===== src/rtl/stack_memory_sequencer.sv =====
// Stack memory sequencer: owns the stack pointer and serialises PUSH/POP/CALL/RET/INT/RTI
// into one 16-bit data-memory access per cycle, stalling the pipeline for the whole transfer.
module stack_memory_sequencer #(
    parameter int                ADDR_W  = 11,
    parameter logic [ADDR_W-1:0] SP_INIT = '1
) (
    input  logic              clk,
    input  logic              rst,
    input  logic              req_valid,
    input  logic [2:0]        req_op,
    input  logic [31:0]       req_pc,
    input  logic [3:0]        req_flags,
    input  logic [15:0]       req_data,
    input  logic              ls_rd,
    input  logic              ls_wr,
    input  logic [ADDR_W-1:0] ls_addr,
    input  logic [15:0]       ls_wdata,
    output logic              mem_rd,
    output logic              mem_wr,
    output logic [ADDR_W-1:0] mem_addr,
    output logic [15:0]       mem_wdata,
    input  logic [15:0]       mem_rdata,
    output logic              stall,
    output logic              done,
    output logic              err,
    output logic [31:0]       pc_out,
    output logic [3:0]        flags_out,
    output logic [15:0]       pop_data,
    output logic [ADDR_W-1:0] sp_out,
    output logic [1:0]        state_dbg
);

    // Handshake: req_valid is a single-cycle strobe with no ready. It is only
    // honoured in IDLE; while stall=1 the pipeline is frozen and issues nothing.
    typedef enum logic [1:0] {S_IDLE, S_XFER, S_CAPTURE, S_DONE} state_t;

    localparam logic [2:0] OP_PUSH = 3'b000;
    localparam logic [2:0] OP_POP  = 3'b001;
    localparam logic [2:0] OP_CALL = 3'b010;
    localparam logic [2:0] OP_RET  = 3'b011;
    localparam logic [2:0] OP_INT  = 3'b100;
    localparam logic [2:0] OP_RTI  = 3'b101;

    state_t            state, state_d;
    logic [ADDR_W-1:0] sp;
    logic [ADDR_W-1:0] sp_inc;
    logic [1:0]        cnt;
    logic [1:0]        n_words;
    logic [2:0]        op_q;
    logic [31:0]       pc_q;
    logic [3:0]        flags_q;
    logic [15:0]       data_q;
    logic [15:0]       w0, w1;
    logic [15:0]       push_word;
    logic              err_q;
    logic              is_push;
    logic              req_legal;
    logic              accept;
    logic              last_word;

    // Even opcodes push, odd opcodes pop.
    assign is_push   = ~op_q[0];
    assign req_legal = (req_op[2:1] != 2'b11);
    assign accept    = (state == S_IDLE) && req_valid && req_legal;
    assign sp_inc    = sp + ADDR_W'(1);
    assign last_word = (cnt == (n_words - 2'd1));

    assign stall     = (state != S_IDLE);
    assign done      = (state == S_DONE);
    assign err       = err_q;
    assign sp_out    = sp;
    assign state_dbg = state;

    always_comb begin
        case (op_q[2:1])
            2'b00:   n_words = 2'd1;
            2'b01:   n_words = 2'd2;
            default: n_words = 2'd3;
        endcase
    end

    always_comb begin
        push_word = data_q;
        case (op_q)
            OP_CALL: push_word = (cnt == 2'd0) ? pc_q[31:16] : pc_q[15:0];
            OP_INT: begin
                if (cnt == 2'd0)      push_word = pc_q[31:16];
                else if (cnt == 2'd1) push_word = pc_q[15:0];
                else                  push_word = {12'h000, flags_q};
            end
            default: ;
        endcase
    end

    always_comb begin
        state_d   = state;
        mem_rd    = 1'b0;
        mem_wr    = 1'b0;
        mem_addr  = '0;
        mem_wdata = '0;
        case (state)
            S_IDLE: begin
                mem_rd = ls_rd;
                mem_wr = ls_wr;
                if (ls_rd || ls_wr) mem_addr  = ls_addr;
                if (ls_wr)          mem_wdata = ls_wdata;
                if (accept)         state_d   = S_XFER;
            end
            S_XFER: begin
                if (is_push) begin
                    mem_wr    = 1'b1;
                    mem_addr  = sp;
                    mem_wdata = push_word;
                end else begin
                    mem_rd   = 1'b1;
                    mem_addr = sp_inc;
                end
                if (last_word) state_d = S_CAPTURE;
            end
            S_CAPTURE: state_d = S_DONE;
            S_DONE:    state_d = S_IDLE;
            default:   state_d = S_IDLE;
        endcase
    end

    always_ff @(posedge clk) begin
        if (rst) begin
            state     <= S_IDLE;
            sp        <= SP_INIT;
            cnt       <= '0;
            err_q     <= 1'b0;
            op_q      <= '0;
            pc_q      <= '0;
            flags_q   <= '0;
            data_q    <= '0;
            w0        <= '0;
            w1        <= '0;
            pc_out    <= '0;
            flags_out <= '0;
            pop_data  <= '0;
        end else begin
            state <= state_d;
            err_q <= (state == S_IDLE) && req_valid && !req_legal;
            if (accept) begin
                op_q    <= req_op;
                pc_q    <= req_pc;
                flags_q <= req_flags;
                data_q  <= req_data;
                cnt     <= '0;
            end
            if (state == S_XFER) begin
                cnt <= cnt + 2'd1;
                if (is_push) begin
                    sp <= sp - ADDR_W'(1);
                end else begin
                    sp <= sp_inc;
                    // Read data trails the strobe by a cycle, so word k lands while cnt=k+1.
                    if (cnt == 2'd1) w0 <= mem_rdata;
                    if (cnt == 2'd2) w1 <= mem_rdata;
                end
            end
            if (state == S_CAPTURE) begin
                case (op_q)
                    OP_POP: pop_data <= mem_rdata;
                    OP_RET: pc_out   <= {mem_rdata, w0};
                    OP_RTI: begin
                        flags_out <= w0[3:0];
                        pc_out    <= {mem_rdata, w1};
                    end
                    default: ;
                endcase
            end
        end
    end

endmodule


===== config.mk =====
export PLATFORM = ihp-sg13g2
export DESIGN_NAME = stack_memory_sequencer
export DESIGN_NICKNAME = d
export VERILOG_FILES = /design/src/rtl/stack_memory_sequencer.sv
export SDC_FILE = /design/constraint.sdc
export NUM_CORES = 1
export LEC_CHECK = 0
export BUFFER_PORTS_ARGS = -buffer_cell sg13g2_buf_4
export CORE_ASPECT_RATIO = 1.25
export CORE_MARGIN = 17
export CORE_UTILIZATION = 56
export DETAILED_ROUTE_END_ITERATION = 6
export HOLD_SLACK_MARGIN = 0.08
export PLACE_DENSITY = 0.83
export SETUP_SLACK_MARGIN = 0.15
export SLEW_MARGIN = 25
export SYNTH_ARGS = -nofsm -noshare
export SYNTH_HDL_FRONTEND = slang
export SYNTH_SLANG_ARGS = --single-unit

===== constraint.sdc =====
create_clock -name clk -period 1.4 [get_ports clk]
set_clock_uncertainty 0.15 [all_clocks]
set_input_delay 0.28 -clock clk [delete_from_list [all_inputs] [get_ports clk]]
set_output_delay 0.28 -clock clk [all_outputs]
set_load 0.05 [all_outputs]

===== ihp-sg13g2_excerpts/config.mk =====
# From ihp-sg13g2/config.mk (excerpt)
# The design's config.mk overrides what is set with ?=.
export DONT_USE_CELLS += \
sg13g2_lgcp_1 \
sg13g2_sighold \
sg13g2_slgcp_1 \
sg13g2_dfrbp_2
export CORE_MARGIN ?= 17.5
export PLACE_DENSITY ?= 0.65
export MIN_ROUTING_LAYER    ?= Metal2
export MAX_ROUTING_LAYER    ?= Metal5

===== ihp-sg13g2_excerpts/tech.lef =====
# From ihp-sg13g2/lef/sg13g2_tech.lef (excerpt)
LAYER Metal2
  TYPE ROUTING ;
  DIRECTION VERTICAL ;
  PITCH 0.48 ;
  WIDTH 0.20 ;
END Metal2
LAYER Metal3
  TYPE ROUTING ;
  DIRECTION HORIZONTAL ;
  PITCH 0.42 ;
  WIDTH 0.20 ;
END Metal3
LAYER Metal4
  TYPE ROUTING ;
  DIRECTION VERTICAL ;
  PITCH 0.48 ;
  WIDTH 0.20 ;
END Metal4
LAYER Metal5
  TYPE ROUTING ;
  DIRECTION HORIZONTAL ;
  PITCH 0.42 ;
  WIDTH 0.20 ;
END Metal5
# From ihp-sg13g2/lef/sg13g2_stdcell.lef (excerpt)
SITE CoreSite
  CLASS CORE ;
  SIZE 0.48 BY 3.78 ;
END CoreSite

===== ihp-sg13g2_excerpts/setRC.tcl =====
# From ihp-sg13g2/setRC.tcl (excerpt)
# Resistance in kohm and capacitance in pF, per um of wire. Final timing uses extracted values instead.
set_layer_rc -layer Metal2 -resistance 2.53519E-03 -capacitance 1.69121E-04
set_layer_rc -layer Metal3 -resistance 1.54329E-03 -capacitance 1.82832E-04
set_layer_rc -layer Metal4 -resistance 6.31424E-04 -capacitance 1.66454E-04
set_layer_rc -layer Metal5 -resistance 6.84051E-04 -capacitance 8.57431E-05
set_wire_rc -signal -resistance 2.07259E-03 -capacitance 1.73072E-04
set_wire_rc -clock -resistance 2.48603E-03 -capacitance 1.44812E-04

===== ihp-sg13g2_excerpts/cells.lib =====
/* Excerpt of the cell library that the flow read, with its values unchanged. It holds, for a
   selection of cell families, the type with the most total area after synthesis of run 1. Some
   cells of the worst setup path after synthesis of run 1 are included. Some of that path's arcs
   have their delay table, in full. Other cells, attributes and tables are omitted. */
/* ihp-sg13g2/lib/sg13g2_stdcell_typ_1p20V_25C.lib */
library (sg13g2_stdcell_typ_1p20V_25C) {
  delay_model : table_lookup;
  capacitive_load_unit (1,pf);
  leakage_power_unit : "1pW";
  time_unit : "1ns";
  voltage_unit : "1V";
  input_threshold_pct_fall : 50;
  input_threshold_pct_rise : 50;
  nom_temperature : 25;
  nom_voltage : 1.2;
  output_threshold_pct_fall : 50;
  output_threshold_pct_rise : 50;
  slew_lower_threshold_pct_fall : 20;
  slew_lower_threshold_pct_rise : 20;
  slew_upper_threshold_pct_fall : 80;
  slew_upper_threshold_pct_rise : 80;
  operating_conditions (sg13g2_stdcell_typ_1p20V_25C) {
    process : 1;
    temperature : 25;
    voltage : 1.2;
  }
  lu_table_template (TIMING_DELAY_7x7ds1) {
    variable_1 : input_net_transition;
    variable_2 : total_output_net_capacitance;
  }
  cell (sg13g2_a21oi_1) {
    area : 9.072;
    cell_leakage_power : 114.477;
    pin (Y) {
      direction : "output";
      function : "!((A1*A2)+B1)";
    }
    pin (A1) {
      direction : "input";
      capacitance : 0.00301392;
      rise_capacitance : 0.00298592;
      fall_capacitance : 0.00304192;
    }
    pin (A2) {
      direction : "input";
      capacitance : 0.00304949;
      rise_capacitance : 0.00309582;
      fall_capacitance : 0.00300316;
    }
    pin (B1) {
      direction : "input";
      capacitance : 0.00287829;
      rise_capacitance : 0.0029488;
      fall_capacitance : 0.00280779;
    }
  }
  cell (sg13g2_dfrbpq_1) {
    area : 48.9888;
    cell_leakage_power : 510.516;
    pin (Q) {
      direction : "output";
      function : "IQ";
    }
    pin (CLK) {
      direction : "input";
      capacitance : 0.00276968;
      rise_capacitance : 0.00296935;
      fall_capacitance : 0.00253673;
    }
    pin (D) {
      direction : "input";
      capacitance : 0.00141962;
      rise_capacitance : 0.00140953;
      fall_capacitance : 0.00142972;
    }
    pin (RESET_B) {
      direction : "input";
      capacitance : 0.00508666;
      rise_capacitance : 0.00509659;
      fall_capacitance : 0.00507838;
    }
    ff (IQ,IQN) {
      clear : "RESET_B'";
      clocked_on : "CLK";
      next_state : "D";
    }
  }
  cell (sg13g2_mux2_1) {
    area : 18.144;
    cell_leakage_power : 246.339;
    pin (X) {
      direction : "output";
      function : "(!S*A0)+(S*A1)";
    }
    pin (A0) {
      direction : "input";
      capacitance : 0.00278055;
      rise_capacitance : 0.00282301;
      fall_capacitance : 0.00273808;
    }
    pin (A1) {
      direction : "input";
      capacitance : 0.00288461;
      rise_capacitance : 0.0029269;
      fall_capacitance : 0.00284232;
    }
    pin (S) {
      direction : "input";
      capacitance : 0.00505031;
      rise_capacitance : 0.00509659;
      fall_capacitance : 0.00500403;
    }
  }
  cell (sg13g2_nand2_1) {
    area : 7.2576;
    cell_leakage_power : 81.2456;
    pin (Y) {
      direction : "output";
      function : "!(A*B)";
    }
    pin (A) {
      direction : "input";
      capacitance : 0.00288593;
      rise_capacitance : 0.00292764;
      fall_capacitance : 0.00284422;
    }
    pin (B) {
      direction : "input";
      capacitance : 0.00297812;
      rise_capacitance : 0.00309603;
      fall_capacitance : 0.0028602;
    }
  }
  cell (sg13g2_nand4_1) {
    area : 10.8864;
    pin (Y) {
      direction : "output";
      function : "!(A*B*C*D)";
      timing () {
        related_pin : "C";
        timing_sense : negative_unate;
        timing_type : combinational;
        cell_fall (TIMING_DELAY_7x7ds1) {
          index_1 ("0.0186, 0.0966, 0.174, 0.3294, 0.6408, 1.263, 2.5074");
          index_2 ("0.001, 0.0234, 0.039, 0.0648, 0.108, 0.18, 0.3");
          values ( \
            "0.0791897, 0.257114, 0.379621, 0.581898, 0.920276, 1.48483, 2.42468", \
            "0.10484, 0.287102, 0.410026, 0.612881, 0.951772, 1.51633, 2.45636", \
            "0.122763, 0.31317, 0.436788, 0.639716, 0.978718, 1.5433, 2.48382", \
            "0.149237, 0.359991, 0.487556, 0.692292, 1.03187, 1.59691, 2.53813", \
            "0.184844, 0.43981, 0.57861, 0.793643, 1.13878, 1.70466, 2.64554", \
            "0.231357, 0.56474, 0.728882, 0.968928, 1.3381, 1.91894, 2.86522", \
            "0.305536, 0.750595, 0.96008, 1.24848, 1.67121, 2.30329, 3.28792" \
          );
        }
      }
    }
    pin (A) {
      direction : "input";
      capacitance : 0.00287103;
      rise_capacitance : 0.00290247;
      fall_capacitance : 0.00283958;
    }
    pin (B) {
      direction : "input";
      capacitance : 0.00301034;
      rise_capacitance : 0.00310698;
      fall_capacitance : 0.00291369;
    }
    pin (C) {
      direction : "input";
      capacitance : 0.00302907;
      rise_capacitance : 0.00313842;
      fall_capacitance : 0.00291972;
    }
    pin (D) {
      direction : "input";
      capacitance : 0.00299934;
      rise_capacitance : 0.00312127;
      fall_capacitance : 0.00287742;
    }
  }
  cell (sg13g2_nor2_1) {
    area : 7.2576;
    cell_leakage_power : 82.9235;
    pin (Y) {
      direction : "output";
      function : "!(A+B)";
    }
    pin (A) {
      direction : "input";
      capacitance : 0.00304068;
      rise_capacitance : 0.00301218;
      fall_capacitance : 0.00306918;
    }
    pin (B) {
      direction : "input";
      capacitance : 0.00291906;
      rise_capacitance : 0.00299277;
      fall_capacitance : 0.00284534;
    }
  }
  cell (sg13g2_xnor2_1) {
    area : 14.5152;
    pin (Y) {
      direction : "output";
      function : "!(A^B)";
      timing () {
        related_pin : "B";
        timing_sense : non_unate;
        timing_type : combinational;
        cell_fall (TIMING_DELAY_7x7ds1) {
          index_1 ("0.0186, 0.0966, 0.174, 0.3294, 0.6408, 1.263, 2.5074");
          index_2 ("0.001, 0.0234, 0.039, 0.0648, 0.108, 0.18, 0.3");
          values ( \
            "0.0417193, 0.137047, 0.201079, 0.306714, 0.483506, 0.778165, 1.26886", \
            "0.0675306, 0.173567, 0.238452, 0.344595, 0.521668, 0.816716, 1.30723", \
            "0.0833229, 0.204682, 0.272579, 0.380088, 0.557519, 0.852631, 1.3439", \
            "0.103702, 0.256029, 0.332223, 0.44697, 0.62826, 0.924057, 1.41522", \
            "0.127592, 0.335639, 0.429565, 0.561897, 0.759877, 1.06631, 1.56026", \
            "0.154377, 0.452272, 0.576103, 0.743953, 0.978479, 1.3217, 1.84264", \
            "0.190643, 0.607598, 0.784516, 1.01205, 1.31491, 1.73413, 2.3301" \
          );
        }
      }
    }
    pin (A) {
      direction : "input";
      capacitance : 0.00562179;
      rise_capacitance : 0.00565498;
      fall_capacitance : 0.0055886;
    }
    pin (B) {
      direction : "input";
      capacitance : 0.00508831;
      rise_capacitance : 0.00510961;
      fall_capacitance : 0.00506701;
    }
  }
}

Use of the excerpt's cells after synthesis of run 1
{"cell_type": "dfrbpq_1", "count": 155, "area_um2": 7593.3}
{"cell_type": "nand2_1", "count": 248, "area_um2": 1799.9}
{"cell_type": "a21oi_1", "count": 116, "area_um2": 1052.4}
{"cell_type": "mux2_1", "count": 55, "area_um2": 997.9}
{"cell_type": "nor2_1", "count": 47, "area_um2": 341.1}
{"cell_type": "xnor2_1", "count": 11, "area_um2": 159.7}
{"cell_type": "nand4_1", "count": 7, "area_um2": 76.2}
{"cell_type": "other types (30)", "count": 305, "area_um2": 3237.5}
{"cell_type": "total", "count": 944, "area_um2": 15257.9}

Slew, load and delay along the worst setup path after synthesis of run 1
OpenSTA, ideal clock, no wires.
{"block": "synth_path_start", "path_type": "register -> output", "launch_clock_arrival_ns": 0.0000}
{"cell_type": "dfrbpq_1", "pins": "CLK -> Q", "edge_in_out": "rise -> rise", "input_transition_ns": 0.0000, "output_load_pF": 0.0539, "arc_delay_ns": 0.2972}
{"cell_type": "buf_4", "pins": "A -> X", "edge_in_out": "rise -> rise", "input_transition_ns": 0.2252, "output_load_pF": 0.0296, "arc_delay_ns": 0.1815}
{"cell_type": "nand4_1", "pins": "C -> Y", "edge_in_out": "rise -> fall", "input_transition_ns": 0.0546, "output_load_pF": 0.0112, "arc_delay_ns": 0.1734}
{"cell_type": "nor4_1", "pins": "C -> Y", "edge_in_out": "fall -> rise", "input_transition_ns": 0.1822, "output_load_pF": 0.0051, "arc_delay_ns": 0.1908}
{"cell_type": "xnor2_1", "pins": "B -> Y", "edge_in_out": "rise -> fall", "input_transition_ns": 0.1621, "output_load_pF": 0.0032, "arc_delay_ns": 0.0923}
{"cell_type": "o21ai_1", "pins": "A2 -> Y", "edge_in_out": "fall -> rise", "input_transition_ns": 0.0638, "output_load_pF": 0.0500, "arc_delay_ns": 0.4203}
{"block": "synth_capture", "arrival_time_ns": 1.3554, "t_required_ns": 0.9700, "setup_slack_ns": -0.3854}

==> reports/qor_table.md, run 1 <==
| Group | Result | Value |
|:---|:---|:---|
| run status | First error message | [ERROR DPL-0038] Utilization greater than 100%, impossible to legalize |
| synth | Number of distinct library cells after synthesis | 37 |
| placement | Final Wtd Congestion | 0.535 |
| die | Height of the die | 219 um |
| run status | Exit stage | 5_1_grt |
| synth | Largest family of logic cells by synthesized area | simple AND/OR/NAND/NOR gates |
| synth | Number of flip-flops and latches in the synthesized netlist | 155 |
| synth | Fraction of the yosys area taken by sequential cells | 49.8% |
| clocking | Number of sinks driven by the clock tree | 155 |
| synth | Avg Synthesized Cell Area | 16.2 sq um |
| synth | Dominant synthesized flop cell | sg13g2_dfrbpq_1 |
| global route | Maximum number of pins on one net before global-route repair | 17 |
| clocking | CTS Root Buffer Type | sg13g2_buf_8 |
| die | Row count | 48 |
| synth | Fraction of the mapped netlist area in simple logic gates | 22.1% |
| clocking | Number of buffers on the longest clock path | 3 |
| synth | Area fraction in compound gates after synthesis | 13.4% |
| clocking | Total CTS buffers | 49 |
| sta | Worst_ep kind | primary output |
| die | Starting density of the core | 57.1% |
| placement | Port bufs | 199 |
| die | Number of ports placed on the die boundary | 200 |
| synth | Yosys synthesis warning count | 1 |
| placement | Estimated wirelength of the detail-placed design | 29.6 mm |
| synth | Synthesized instance count | 944 |
| run status | Result of the run | aborted with a tool error |
| synth | Fraction of synthesized area in multiplexers | 6.54% |
| clocking | # H-tree levels | 5 |
| die | Die boundary width | 182 um |
| placement | Instance area at placement | 0.0200 sq mm |
| sta | GR repair worst EP | mem_addr[10] |
| synth | Area share of xor/xnor cells in the synthesized design | 1.52% |
| synth | Netlist area before placement | 0.0153 sq mm |
through the flow:
step | setup WS (ns) | instances | TNS, ns | hold slack, ns
2_1_floorplan | -0.248 | 1098 | -4.64 | 0.127
3_3_place_gp | -0.0245 | 1374 | -0.256 | 0.132
3_5_place_dp | -0.166 | 1376 | -2.05 | 0.136
4_1_cts | -0.389 | 1560 | -9.86 | 0.144
repair_timing:
action	CTS
endpoints found under the hold margin	128
endpoints found under the setup margin	141
resized for setup	165
hold buffers	73
setup buffers	55
pin swaps	50
Yosys cell counts, drive strengths merged, types with 4 or more instances:
cell | count | area (sq um)
and3 | 4 | 50.8
xnor2 | 11 | 160
nor3 | 29 | 263
a22oi | 31 | 336
buf | 86 | 936
a21oi | 136 | 1340
nor2 | 50 | 374
dfrbpq | 155 | 7590
nand2b | 11 | 105
nand3 | 8 | 72.6
mux2 | 55 | 998
o21ai | 35 | 318
nor2b | 8 | 72.6
xor2 | 5 | 72.6
nor4 | 9 | 131
nand2 | 269 | 2030
inv | 12 | 72.6
or2 | 5 | 45.4
nand4 | 7 | 76.2
and2 | 6 | 54.4
logic make-up after synthesis:
family / Yosys count
AND/OR/NAND/NOR: 413
AO/OA/AOI/OAI: 206
flip-flops: 155
buffers and inverters: 98
multiplexers: 55
XOR/XNOR: 16
other: 1
==> inputs of run 2 (changes only) <==
--- a/config.mk
+++ b/config.mk
@@ -6,13 +6,10 @@
 export NUM_CORES = 1
 export LEC_CHECK = 0
 export BUFFER_PORTS_ARGS = -buffer_cell sg13g2_buf_4
-export CORE_ASPECT_RATIO = 1.25
 export CORE_MARGIN = 17
-export CORE_UTILIZATION = 56
+export CORE_UTILIZATION = 40
 export DETAILED_ROUTE_END_ITERATION = 6
-export HOLD_SLACK_MARGIN = 0.08
-export PLACE_DENSITY = 0.83
-export SETUP_SLACK_MARGIN = 0.15
+export PLACE_DENSITY_LB_ADDON = 0.15
 export SLEW_MARGIN = 25
 export SYNTH_ARGS = -nofsm -noshare
 export SYNTH_HDL_FRONTEND = slang
==> run 2 against run 1 <==
Against the previous run: synthesized area stayed put; synthesized cell count stayed put; the flow now finishes, with violations (fanout limit, setup timing).
==> reports/qor_table.md, run 2 <==
| Group | Result | Value | Change |
|:---|:---|:---|:---|
| run status | Result of the run | finished with violations |  |
| run status | Violated checks | fanout limit, setup timing |  |
| route | Detailed-router iteration count before antenna repair | 4 |  |
| finish | Fin area | 0.0240 sq mm |  |
| synth | Fraction of the mapped netlist area in simple logic gates | 22.1% | unchanged |
| critical path | Startpoint Class | register |  |
| die | Die Area | 0.0526 sq mm |  |
| synth | Fraction of synthesized area in multiplexers | 6.54% | unchanged |
| sta | Worst Tran Pin Value | 0.236 ns |  |
| critical path | Most common cell type on the critical path | sg13g2_buf_4 |  |
| clocking | Number of sinks driven by the clock tree | 155 | unchanged |
| critical path | Top delay family on crit path | buffers and inverters |  |
| die | Die boundary width | 229 um | +26% |
| critical path | Data required time at the worst endpoint | 0.97 ns |  |
| synth | Yosys synthesis warning count | 1 | unchanged |
| synth | Synth top area share | 49.8% | unchanged |
| die | Row count | 51 | +6.3% |
| pwr | Total power divided by cell area | 568 mW/mm^2 |  |
| placement | Estimated wirelength of the detail-placed design | 29.4 mm | -0.56% |
| synth | Largest family of logic cells by synthesized area | simple AND/OR/NAND/NOR gates |  |
| synth | Avg Synthesized Cell Area | 16.2 sq um | unchanged |
| route | Via count | 8042 |  |
| critical path | Kind of capture point of the worst setup path | primary output |  |
| sta | Hold Violations, Final | 0 |  |
| critical path | Slowest library cell on the worst path | sg13g2_dfrbpq_2 |  |
| finish | Most common cell after layout, fill and taps aside | sg13g2_nand2_1 |  |
| sta | Setup repair after global routing missed its margin | true |  |
| global route | Initial antenna violation count | 0 |  |
| sta | Max-slew headroom | 90.6% |  |
| synth | Cell taking the most area after synthesis | sg13g2_dfrbpq_1 |  |
| die | Starting density of the core | 40.6% | -16 points |
| synth | Top cells by area in the synthesized netlist | sg13g2_dfrbpq_1, sg13g2_nand2_1, sg13g2_a21oi_1 |  |
| global route | Grt total ovfl | 0 |  |
| route | Number of design rule violations left after detail routing | 0 |  |
| finish | Number of nets in the layout | 1644 |  |
| pwr | P_leak | 1060 nW |  |
| worst hold path | Hold path start | rst |  |
| placement | Instance area at placement | 0.0201 sq mm | +0.57% |
| synth | Most frequent cells after synthesis | sg13g2_nand2_1, sg13g2_dfrbpq_1, sg13g2_a21oi_1 |  |
| clocking | Clock-pin slew reported for the worst setup and hold paths after clock tree synthesis | 0.03 ns |  |
| finish | Register Area | 0.00762 sq mm |  |
| die | Tapcell Cnt | 0 |  |
| finish | # fillers | 1912 |  |
| route | DRT antenna net count | 0 |  |
| clocking | Number of buffers on the longest clock path | 3 | unchanged |
| critical path | Critical path origin | op_q[0] |  |
| critical path | Critical path arrival | 1.39 ns |  |
| finish | Area delta synth->final | 57.5% |  |
| route | Overall routed net length | 38.6 mm |  |
| clocking | Total CTS buffers | 49 | unchanged |
| synth | Most used standard cell by instance count after synthesis | sg13g2_nand2_1 |  |
| route | Routed len/inst | 25.0 um |  |
| sta | Pins over their fanout limit | 1 |  |
| sta | Pins over their slew limit | 0 |  |
| sta | Timing-limited maximum frequency | 0.550 GHz |  |
| pwr | Peak VDD IR | 11.0 mV |  |
| synth | Dominant synthesized flop cell | sg13g2_dfrbpq_1 |  |
| placement | Final Wtd Congestion | 0.500 | -6.7% |
| synth | Number of distinct library cells after synthesis | 37 | unchanged |
| finish | Finished Core Util | 64.0% |  |
| synth | Area fraction in compound gates after synthesis | 13.4% | unchanged |
| critical path | Critical setup path kind | reg2out |  |
| clocking | CTS Root Buffer Type | sg13g2_buf_8 |  |
| global route | Via count of the first global-routing pass | 8603 |  |
| critical path | Cell-by-cell trace of the critical path | buf_4 -> inv_4 -> and2_2 -> buf_8 -> a22oi_1 -> o21ai_1 -> buf_4 |  |
| finish | Registers with the highest flip-flop counts | pc_out (32), pc_q (32) |  |
| sta | Worst hold margin | 0.0487 ns |  |
| route | Routed vias/inst | 5.21 |  |
| placement | Pre-CTS setup slack | -0.0847 ns | +0.0814 ns |
| placement | Port bufs | 199 | unchanged |
| global route | Global-route wire length before repair | 59.1 mm |  |
| die | Number of ports placed on the die boundary | 200 | unchanged |
| global route | Overall global routing resource usage | 9.70% |  |
| synth | Synthesized instance count | 944 | unchanged |
| job | Number of max-cap violations | 0 |  |
| finish | Ratio of cells with drive above 1 in the final layout | 30.9% |  |
| clocking | Clock Latency Late Sink | 0.37 ns |  |
| die | Height of the die | 229 um | +4.9% |
| synth | Netlist area before placement | 0.0153 sq mm | unchanged |
| worst hold path | Worst Hold Class | in2reg |  |
| clocking | # H-tree levels | 5 | unchanged |
| route | Iteration-0 DRC Markers | 330 |  |
| synth | Area share of xor/xnor cells in the synthesized design | 1.52% | unchanged |
| finish | Antenna cell count | 0 |  |
| synth | Number of flip-flops and latches in the synthesized netlist | 155 | unchanged |
| critical path | Critical path's largest stage delay | 0.23 ns |  |
| critical path | Number of buffer and inverter instances along the worst setup path | 4 |  |
| finish | Total area of multi-input combinational cells | 0.00686 sq mm |  |
| synth | Fraction of the yosys area taken by sequential cells | 49.8% | unchanged |
| sta | Final worst slack | -0.419 ns |  |
| finish | Top library cells by usage in the layout, fill and taps aside | sg13g2_nand2_1, sg13g2_buf_4, sg13g2_tiehi |  |
| die | Placeable core region | 0.0376 sq mm |  |
| global route | Maximum number of pins on one net before global-route repair | 17 |  |
| sta | Min Clock Period, post-route | 1.82 ns |  |
| critical path | Reg-to-Reg Start | state_dbg[1] |  |
| sta | Final setup fails | 29 |  |
| sta | Period utilization | 130% |  |
| critical path | Largest fanout on the critical path | 8 |  |
| clocking | CTS tree | done |  |
## run 2: cell counts after synthesis
No cell type changed its count.
## run 2: area by class of cell
type,instances,share of cell area (%)
multi-input cells,690,28.5
clock inverters,5,0.113
inverters,12,0.325
flip-flops and latches,155,31.7
tie cells,155,4.68
repair buffers,478,28.4
clock buffers,49,6.26
## run 2: cells by family after synthesis
group                     Yosys count
muxes                              55
other                               1
xor gates and xnor gates           16
and+or+nand+nor                   413
buffers and inverters              98
AOI/OAI and AO/OA                 206
DFF                               155
## run 2: through the flow
| step | cells | setup TNS, ns | total power [mW] |
|---|---|---|---|
| finish | 1544 | -9.83 | 13.7 |
| global route | 1544 | -14.83 | 14.1 |
| CTS | 1535 | -16.86 | 13.5 |
| detailed placement | 1370 | -0.943 | 8.24 |
| global placement | 1370 | -0.841 | 8.22 |
| floorplan | 1098 | -4.55 | 7.53 |
## run 2: layer usage
layer	vias up	share of wire, %	wire [um]	global-route usage (%)
Metal1	4361	-	-	-
Metal2	3579	55	21100	24.0
Metal3	102	44	17100	15.6
Metal4	0	1.3	503	0
Metal5	-	0	0	0
## run 2: what timing repair did
| action | CTS | global route |
|---|---|---|
| resized for setup | 76 | 68 |
| hold endpoints to repair | 120 | 0 |
| endpoints found under the setup margin | 55 | 151 |
| hold buffers | 73 | 0 |
| setup buffers | 38 | 30 |
| pin swaps | 38 | 36 |
## run 2: worst register-to-register path, delay by kind of cell (launching register included)
kind / cells / stage delay, ns
AND/OR/NAND/NOR: 3 / 0.32
AO/OA/AOI/OAI: 1 / 0.07
flip-flops: 1 / 0.18
buffers and inverters: 6 / 0.52
## run 2: final timing paths
path | to | slack, ns | cells past startpoint
worst max-delay path | mem_wdata[10] | -0.42 | 7
worst min-delay path | sp_out[9] | 0.05 | 3
worst max register to register | pc_q[9] | 0.05 | 10
worst min register to register | w0[4] | 0.15 | 2
## run 2: power breakdown
part	internal, mW	total [mW]	switching [mW]
clock	3.40	4.95	1.56
combinational	1.21	2.42	1.21
sequential	6.19	6.28	0.0927
total	10.8	13.7	2.86
Note: power is estimated with default switching activity, not from simulation.
==> inputs of run 3 (changes only) <==
--- a/config.mk
+++ b/config.mk
@@ -9,7 +9,7 @@
 export CORE_MARGIN = 17
 export CORE_UTILIZATION = 40
 export DETAILED_ROUTE_END_ITERATION = 6
-export PLACE_DENSITY_LB_ADDON = 0.15
+export PLACE_DENSITY_LB_ADDON = 0.05
 export SLEW_MARGIN = 25
 export SYNTH_ARGS = -nofsm -noshare
 export SYNTH_HDL_FRONTEND = slang
==> run 3 against run 2 <==
Against the previous run: the flow still finishes with violations (fanout limit, setup timing); final area rose by 0.23%; critical path depth fell by 1; largest cell class unchanged; register-to-register slack got worse by 0.05 ns; sequential cell count did not move; hold slack improved by 0.096 ns.
==> reports/qor_table.md, run 3 (synthesized netlist as in run 2, its figures left out) <==
| Group | Result | Value | Change |
|:---|:---|:---|:---|
| critical path | Largest fanout on the critical path | 8 | unchanged |
| clocking | Total CTS buffers | 49 | unchanged |
| route | Detailed-router iteration count before antenna repair | 4 | unchanged |
| sta | Min Clock Period, post-route | 1.81 ns | -0.0105 ns |
| sta | Period utilization | 129% | -0.75 points |
| pwr | Peak VDD IR | 15.4 mV | +40% |
| run status | Violated checks | fanout limit, setup timing |  |
| critical path | Reg2Reg Setup Slack | 0 ns | -0.05 ns |
| sta | Pins over their slew limit | 0 | unchanged |
| sta | Final worst slack | -0.408 ns | +0.0105 ns |
| critical path | Kind of capture point of the worst setup path | primary output |  |
| critical path | Critical setup path kind | reg2out |  |
| worst hold path | Endpoint with the worst hold slack | w1[3] |  |
| clocking | CTS Root Buffer Type | sg13g2_buf_8 |  |
| finish | Ratio of cells with drive above 1 in the final layout | 31.6% | +0.68 points |
| pwr | Internal power summed over all cells | 10.8 mW | +0.14% |
| worst hold path | Hold path start | w1[3] |  |
| route | DRT antenna net count | 0 | unchanged |
| pwr | Clock network power share | 36.2% | about the same |
| global route | Grt total ovfl | 0 | unchanged |
| die | Starting density of the core | 40.6% | unchanged |
| global route | Overall global routing resource usage | 9.54% | -0.16 points |
| worst hold path | Worst Hold Class | reg2reg |  |
| route | Routed len/inst | 24.5 um | -2.2% |
| die | Die Area | 0.0526 sq mm | unchanged |
| critical path | Capture point of the worst reg-to-reg path | pc_out[10] |  |
| critical path | Register-to-Register Path Depth | 9 | -1 |
| sta | Max-slew headroom | 91.1% | +0.48 points |
| die | Die boundary width | 229 um | unchanged |
| pwr | P_sw | 2.83 mW | -0.90% |
| global route | Global-route wire length before repair | 58.4 mm | -1.3% |
| sta | Final setup fails | 31 | +6.9% |
| finish | Most common cell after layout, fill and taps aside | sg13g2_nand2_1 |  |
| finish | Top library cells by usage in the layout, fill and taps aside | sg13g2_nand2_1, sg13g2_buf_4, sg13g2_tiehi |  |
| global route | Initial antenna violation count | 0 | unchanged |
| pwr | Power, Total | 13.6 mW | about the same |
| clocking | Number of sinks driven by the clock tree | 155 | unchanged |
| sta | Sum of negative setup slack | -10.05 ns | -0.220 ns |
| route | Via count | 8092 | +0.62% |
| die | Height of the die | 229 um | unchanged |
| placement | Estimated wirelength of the detail-placed design | 29.1 mm | -1.2% |
| clocking | # H-tree levels | 5 | unchanged |
| finish | Antenna cell count | 0 | unchanged |
| critical path | Critical path arrival | 1.38 ns | about the same |
| pwr | Total power divided by cell area | 566 mW/mm^2 | -0.31% |
| placement | Final Wtd Congestion | 0.501 | +0.32% |
| sta | Pins over their fanout limit | 1 | unchanged |
| sta | Hold Violations, Final | 0 | unchanged |
| global route | Maximum number of pins on one net before global-route repair | 17 | unchanged |
| finish | Area delta synth->final | 57.9% |  |
| route | Number of design rule violations left after detail routing | 0 | unchanged |
| pwr | Logic pwr share | 17.8% | about the same |
| route | Routed vias/inst | 5.21 | +0.10% |
| global route | Via count of the first global-routing pass | 8674 | +0.83% |
| die | Number of ports placed on the die boundary | 200 | unchanged |
| finish | Registers with the highest flip-flop counts | pc_out (32), pc_q (32) |  |
| critical path | Data required time at the worst endpoint | 0.97 ns | about the same |
| pwr | P_leak | 1050 nW | -0.67% |
| clocking | Clock-pin slew reported for the worst setup and hold paths after clock tree synthesis | 0.02 ns | about the same |
| critical path | Reg-to-Reg Start | op_q[0] |  |
| die | Tapcell Cnt | 0 | unchanged |
| job | Number of max-cap violations | 0 | unchanged |
| clocking | Clock Latency Late Sink | 0.37 ns | about the same |
| sta | Worst Tran Pin Value | 0.223 ns | -0.0121 ns |
| die | Placeable core region | 0.0376 sq mm | unchanged |
| placement | Port bufs | 199 | unchanged |
| route | Overall routed net length | 38.0 mm | -1.7% |
| route | Iteration-0 DRC Markers | 293 | -11% |
| die | Row count | 51 | unchanged |
| critical path | Startpoint Class | register |  |
| worst hold path | Worst hold path cell count | 2 | -1 |
| clocking | Number of buffers on the longest clock path | 3 | unchanged |
| pwr | Sequential power share | 46.0% | about the same |
| pwr | Share of total power consumed by net switching | 20.8% | -0.17 points |
| sta | Timing-limited maximum frequency | 0.553 GHz | +0.58% |
| finish | Number of nets in the layout | 1651 | +0.43% |
| run status | Result of the run | finished with violations |  |
| sta | Setup repair after global routing missed its margin | true |  |
| clocking | CTS tree | done |  |
==> run 3: per-layer routing <==
metal / track usage [%] / share of wire, % / wire length (um) / vias up
Metal3: 15.9 / 46 / 17300 / 116
Metal1: - / - / - / 4358
Metal5: 0 / 0.016 / 6 / -
Metal2: 22.8 / 52 / 19800 / 3614
Metal4: 0.216 / 2.2 / 822 / 4
==> run 3: area by class of cell <==
class	count	area, sq um
Tie cell	155	1120
Clock buffer	50	1510
Sequential cell	155	7620
Inverter	12	81.6
Clock inverter	5	27.2
Multi-Input combinational cell	690	6900
Fill cell	1906	13500
Timing Repair Buffer	485	6830
==> run 3: power by group through the flow <==
stage / Sequential (mW) / Clock (mW) / Combinational [mW]
finish: 6.28 / 4.94 / 2.43
global route: 6.29 / 5.20 / 2.60
CTS: 6.28 / 5.00 / 2.25
detailed placement: 6.33 / 0 / 1.90
global placement: 6.32 / 0 / 1.89
floorplan: 6.34 / 0 / 1.18
==> run 3: repair_timing <==
item | in CTS | in global routing
hold buffers | 74 | 0
pin swaps | 31 | 43
resized for setup | 78 | 88
endpoints found under the hold margin | 120 | 0
setup endpoints to repair | 92 | 168
setup buffers | 24 | 38
==> run 3: stage by stage <==
step                setup slack (ns)  cell area (sq um)  hold slack [ns]  std cells  utilization, %
detailed placement           -0.0935              20000            0.140       1372            53.3
CTS                           -0.397              23400            0.147       1525            62.3
floorplan                     -0.248              16700            0.127       1098               -
finish                        -0.408              24100            0.145       1552            64.1
global placement             -0.0957              20000            0.136       1372            53.3
global route                  -0.513              24100            0.164       1552            64.1
==> run 3: critical path, stage by stage, from the launching register on <==
cell	delay (ns)
sg13g2_dfrbpq_2	0.19
sg13g2_or2_2	0.18
sg13g2_buf_8	0.11
sg13g2_mux2_1	0.14
sg13g2_a22oi_1	0.08
sg13g2_o21ai_1	0.14
sg13g2_buf_4	0.16
==> run 3: how the worst max path moves through the flow <==
stage                  from             to  slack (ns)  depth (start not counted)
2_1_floorplan     sp_out[3]    mem_addr[5]       -0.25                          6
3_5_place_dp        op_q[1]  mem_wdata[13]       -0.09                          6
5_1_grt        state_dbg[1]   mem_wdata[3]       -0.51                          7
3_3_place_gp        op_q[1]  mem_wdata[13]        -0.1                          6
6_report             cnt[0]   mem_wdata[9]       -0.41                          6
4_1_cts        state_dbg[1]   mem_wdata[6]       -0.40                          7
==> inputs of run 4 (changes only) <==
--- a/config.mk
+++ b/config.mk
@@ -6,6 +6,8 @@
 export NUM_CORES = 1
 export LEC_CHECK = 0
 export BUFFER_PORTS_ARGS = -buffer_cell sg13g2_buf_4
+export CELL_PAD_IN_SITES_DETAIL_PLACEMENT = 0
+export CELL_PAD_IN_SITES_GLOBAL_PLACEMENT = 1
 export CORE_MARGIN = 17
 export CORE_UTILIZATION = 40
 export DETAILED_ROUTE_END_ITERATION = 6
==> constraint.sdc (replaced) <==
create_clock -name clk -period 2.2 [get_ports clk]
set_clock_uncertainty 0.15 [all_clocks]
set_input_delay 0.44 -clock clk [delete_from_list [all_inputs] [get_ports clk]]
set_output_delay 0.44 -clock clk [all_outputs]
set_load 0.05 [all_outputs]
==> run 4 against run 3 <==
Against the previous run: sequential cell count is the same; critical path type unchanged; non-clock buffer count shrank 165; the run ends with fanout limit unresolved; largest cell class unchanged; largest power group unchanged; clock-buffer cell count shrank 1; hold slack lost 0.055 ns; critical endpoint is now mem_wdata[11]; setup slack gained 0.50 ns.
==> reports/qor_table.md, run 4 (synthesized netlist as in run 2, its figures left out) <==
| Group | Result | Value | Change |
|:---|:---|:---|:---|
| sta | Max-slew headroom | 82.1% | -9.0 points |
| critical path | Top delay family on crit path | buffers and inverters |  |
| placement | Port bufs | 199 | unchanged |
| critical path | Startpoint Class | register |  |
| critical path | Critical setup path kind | reg2out |  |
| finish | Finished Core Util | 55.5% | -8.7 points |
| critical path | Data required time at the worst endpoint | 1.61 ns | +0.64 ns |
| critical path | Kind of capture point of the worst setup path | primary output |  |
| critical path | Largest fanout on the critical path | 8 | unchanged |
| job | Number of max-cap violations | 0 | unchanged |
| route | Number of design rule violations left after detail routing | 0 | unchanged |
| finish | Most common cell after layout, fill and taps aside | sg13g2_nand2_1 |  |
| die | Height of the die | 229 um | unchanged |
| finish | Ratio of cells with drive above 1 in the final layout | 23.9% | -7.7 points |
| die | Number of ports placed on the die boundary | 200 | unchanged |
| route | Via count | 7402 | -8.5% |
| die | Row count | 51 | unchanged |
| pwr | Peak VDD IR | 4.61 mV | -70% |
| clocking | Clock-pin slew reported for the worst setup and hold paths after clock tree synthesis | 0.03 ns | about the same |
| clocking | Number of buffers on the longest clock path | 3 | unchanged |
| critical path | Critical path origin | cnt[0] |  |
| route | DRT antenna net count | 0 | unchanged |
| clocking | # H-tree levels | 5 | unchanged |
| route | Overall routed net length | 36.7 mm | -3.2% |
| die | Starting density of the core | 40.6% | unchanged |
| critical path | Critical path arrival | 1.52 ns | +0.14 ns |
| finish | Number of nets in the layout | 1486 | -10% |
| global route | Initial antenna violation count | 0 | unchanged |
| sta | Pins over their slew limit | 0 | unchanged |
| sta | Worst hold margin | 0.0899 ns | -0.0550 ns |
| finish | Final std cells w/o fill | 1386 | -11% |
| sta | Worst Tran Pin Value | 0.450 ns | +0.226 ns |
| clocking | CTS tree | done |  |
| run status | Violated checks | fanout limit |  |
| route | Detailed-router iteration count before antenna repair | 4 | unchanged |
| clocking | Total CTS buffers | 49 | unchanged |
| clocking | CTS hold repair buffers | 0 | -100% |
| pwr | P_leak | 1170 nW | +11% |
| placement | Pre-CTS setup slack | 0.321 ns | +0.415 ns |
| pwr | Total power divided by cell area | 398 mW/mm^2 | -30% |
| die | Die boundary width | 229 um | unchanged |
| global route | Maximum number of pins on one net before global-route repair | 17 | unchanged |
| global route | Via count of the first global-routing pass | 7973 | -8.1% |
| finish | Top library cells by usage in the layout, fill and taps aside | sg13g2_nand2_1, sg13g2_buf_4, sg13g2_tiehi |  |
| die | Tapcell Cnt | 0 | unchanged |
| sta | Min Clock Period, post-route | 2.11 ns |  |
| clocking | CTS Root Buffer Type | sg13g2_buf_8 |  |
| worst hold path | Hold path start | req_data[6] |  |
| sta | Final setup fails | 0 | -100% |
| sta | Period utilization | 95.8% |  |
| sta | Timing-limited maximum frequency | 0.475 GHz |  |
| critical path | Number of buffer and inverter instances along the worst setup path | 2 | unchanged |
| clocking | Number of sinks driven by the clock tree | 155 | unchanged |
| die | Die Area | 0.0526 sq mm | unchanged |
| placement | Estimated wirelength of the detail-placed design | 29.1 mm | -0.12% |
| critical path | Slowest library cell on the worst path | sg13g2_dfrbpq_1 |  |
| critical path | Reg-to-Reg Start | op_q[0] |  |
| finish | Antenna cell count | 0 | unchanged |
| global route | Grt total ovfl | 0 | unchanged |
| pwr | Power, Total | 8.29 mW | -39% |
| sta | Final worst slack | 0.0926 ns | +0.501 ns |
| run status | Result of the run | finished with violations |  |
| clocking | Clock Latency Late Sink | 0.38 ns | about the same |
| placement | Final Wtd Congestion | 0.515 | +2.7% |
| finish | Area delta synth->final | 36.6% |  |
| critical path | Critical path's largest stage delay | 0.23 ns | +0.04 ns |
| finish | Registers with the highest flip-flop counts | pc_out (32), pc_q (32) |  |
| worst hold path | Worst Hold Class | in2reg |  |
| critical path | Cell-by-cell trace of the critical path | or2_2 -> buf_2 -> mux2_1 -> a22oi_1 -> o21ai_1 -> buf_4 |  |
| global route | Overall global routing resource usage | 9.17% | -0.37 points |
| route | Routed vias/inst | 5.34 | +2.4% |
| global route | Global-route wire length before repair | 55.4 mm | -5.1% |
| sta | Hold Violations, Final | 0 | unchanged |
| placement | Cell count after placement | 1318 | -3.9% |
| route | Iteration-0 DRC Markers | 268 | -8.5% |
| sta | Pins over their fanout limit | 1 | unchanged |
| route | Routed len/inst | 26.5 um | +8.4% |
| die | Placeable core region | 0.0376 sq mm | unchanged |
==> run 4: cell count changes in the layout (fill, tap and decap cells not counted), moves of 7 or more <==
cell,before,now
sg13g2_buf_4,213,201
sg13g2_nand2_1,226,247
sg13g2_nand2_2,43,22
sg13g2_dfrbpq_1,140,152
sg13g2_nor2_1,36,46
sg13g2_nor3_1,22,29
sg13g2_dfrbpq_2,15,3
sg13g2_nor3_2,7,0
sg13g2_nor2_2,14,4
sg13g2_buf_8,85,34
sg13g2_dlygate4sd3_1,74,0
sg13g2_buf_2,50,22
==> run 4: final timing paths <==
kind                                      end  slack, ns  cells after the start
worst min register to register          w0[4]       0.14                      2
worst max-delay path            mem_wdata[11]       0.09                      6
worst max register to register    pop_data[9]       0.50                      6
worst min-delay path                data_q[6]       0.09                      3
==> run 4: metrics by stage <==
step | setup TNS (ns) | area [sq um]
2_1_floorplan | 0 | 16400
3_3_place_gp | 0 | 19100
3_5_place_dp | 0 | 19100
4_1_cts | 0 | 20700
5_1_grt | -0.00507 | 20800
6_report | 0 | 20800
==> run 4: final cells by class <==
type,count,area (sq um)
clock buffer,49,1500
clock inverter,5,27.2
fill,2137,16700
inverter,12,72.6
multi-input combinational,690,6670
sequential,155,7600
tie,155,1120
timing repair buffer,320,3840
==> run 4: routing by layer <==
layer | vias up | part of all wire [%] | GRT usage (%) | routed length (um)
Metal5 | - | 0 | 0 | 0
Metal4 | 0 | 0.98 | 0.0747 | 359
Metal3 | 64 | 45 | 14.9 | 16500
Metal2 | 3313 | 54 | 22.4 | 19900
Metal1 | 4025 | - | - | -
==> run 4: tightest hold or removal path, cell delays in order <==
cell,delay (ns)
sg13g2_buf_4,0.06
sg13g2_nand2_1,0.03
sg13g2_a21oi_1,0.05
==> run 4: power breakdown <==
group | internal, mW | switching, mW
sequential | 3.93 | 0.0630
combinational | 0.457 | 0.680
clock | 2.16 | 0.992
total | 6.55 | 1.74
==> run 4: timing repair <==
item	in CTS	in global routing
pin swaps	1	6
gates cloned	0	0
setup buffers	5	9
resized for setup	3	19
endpoints found under the setup margin	11	25
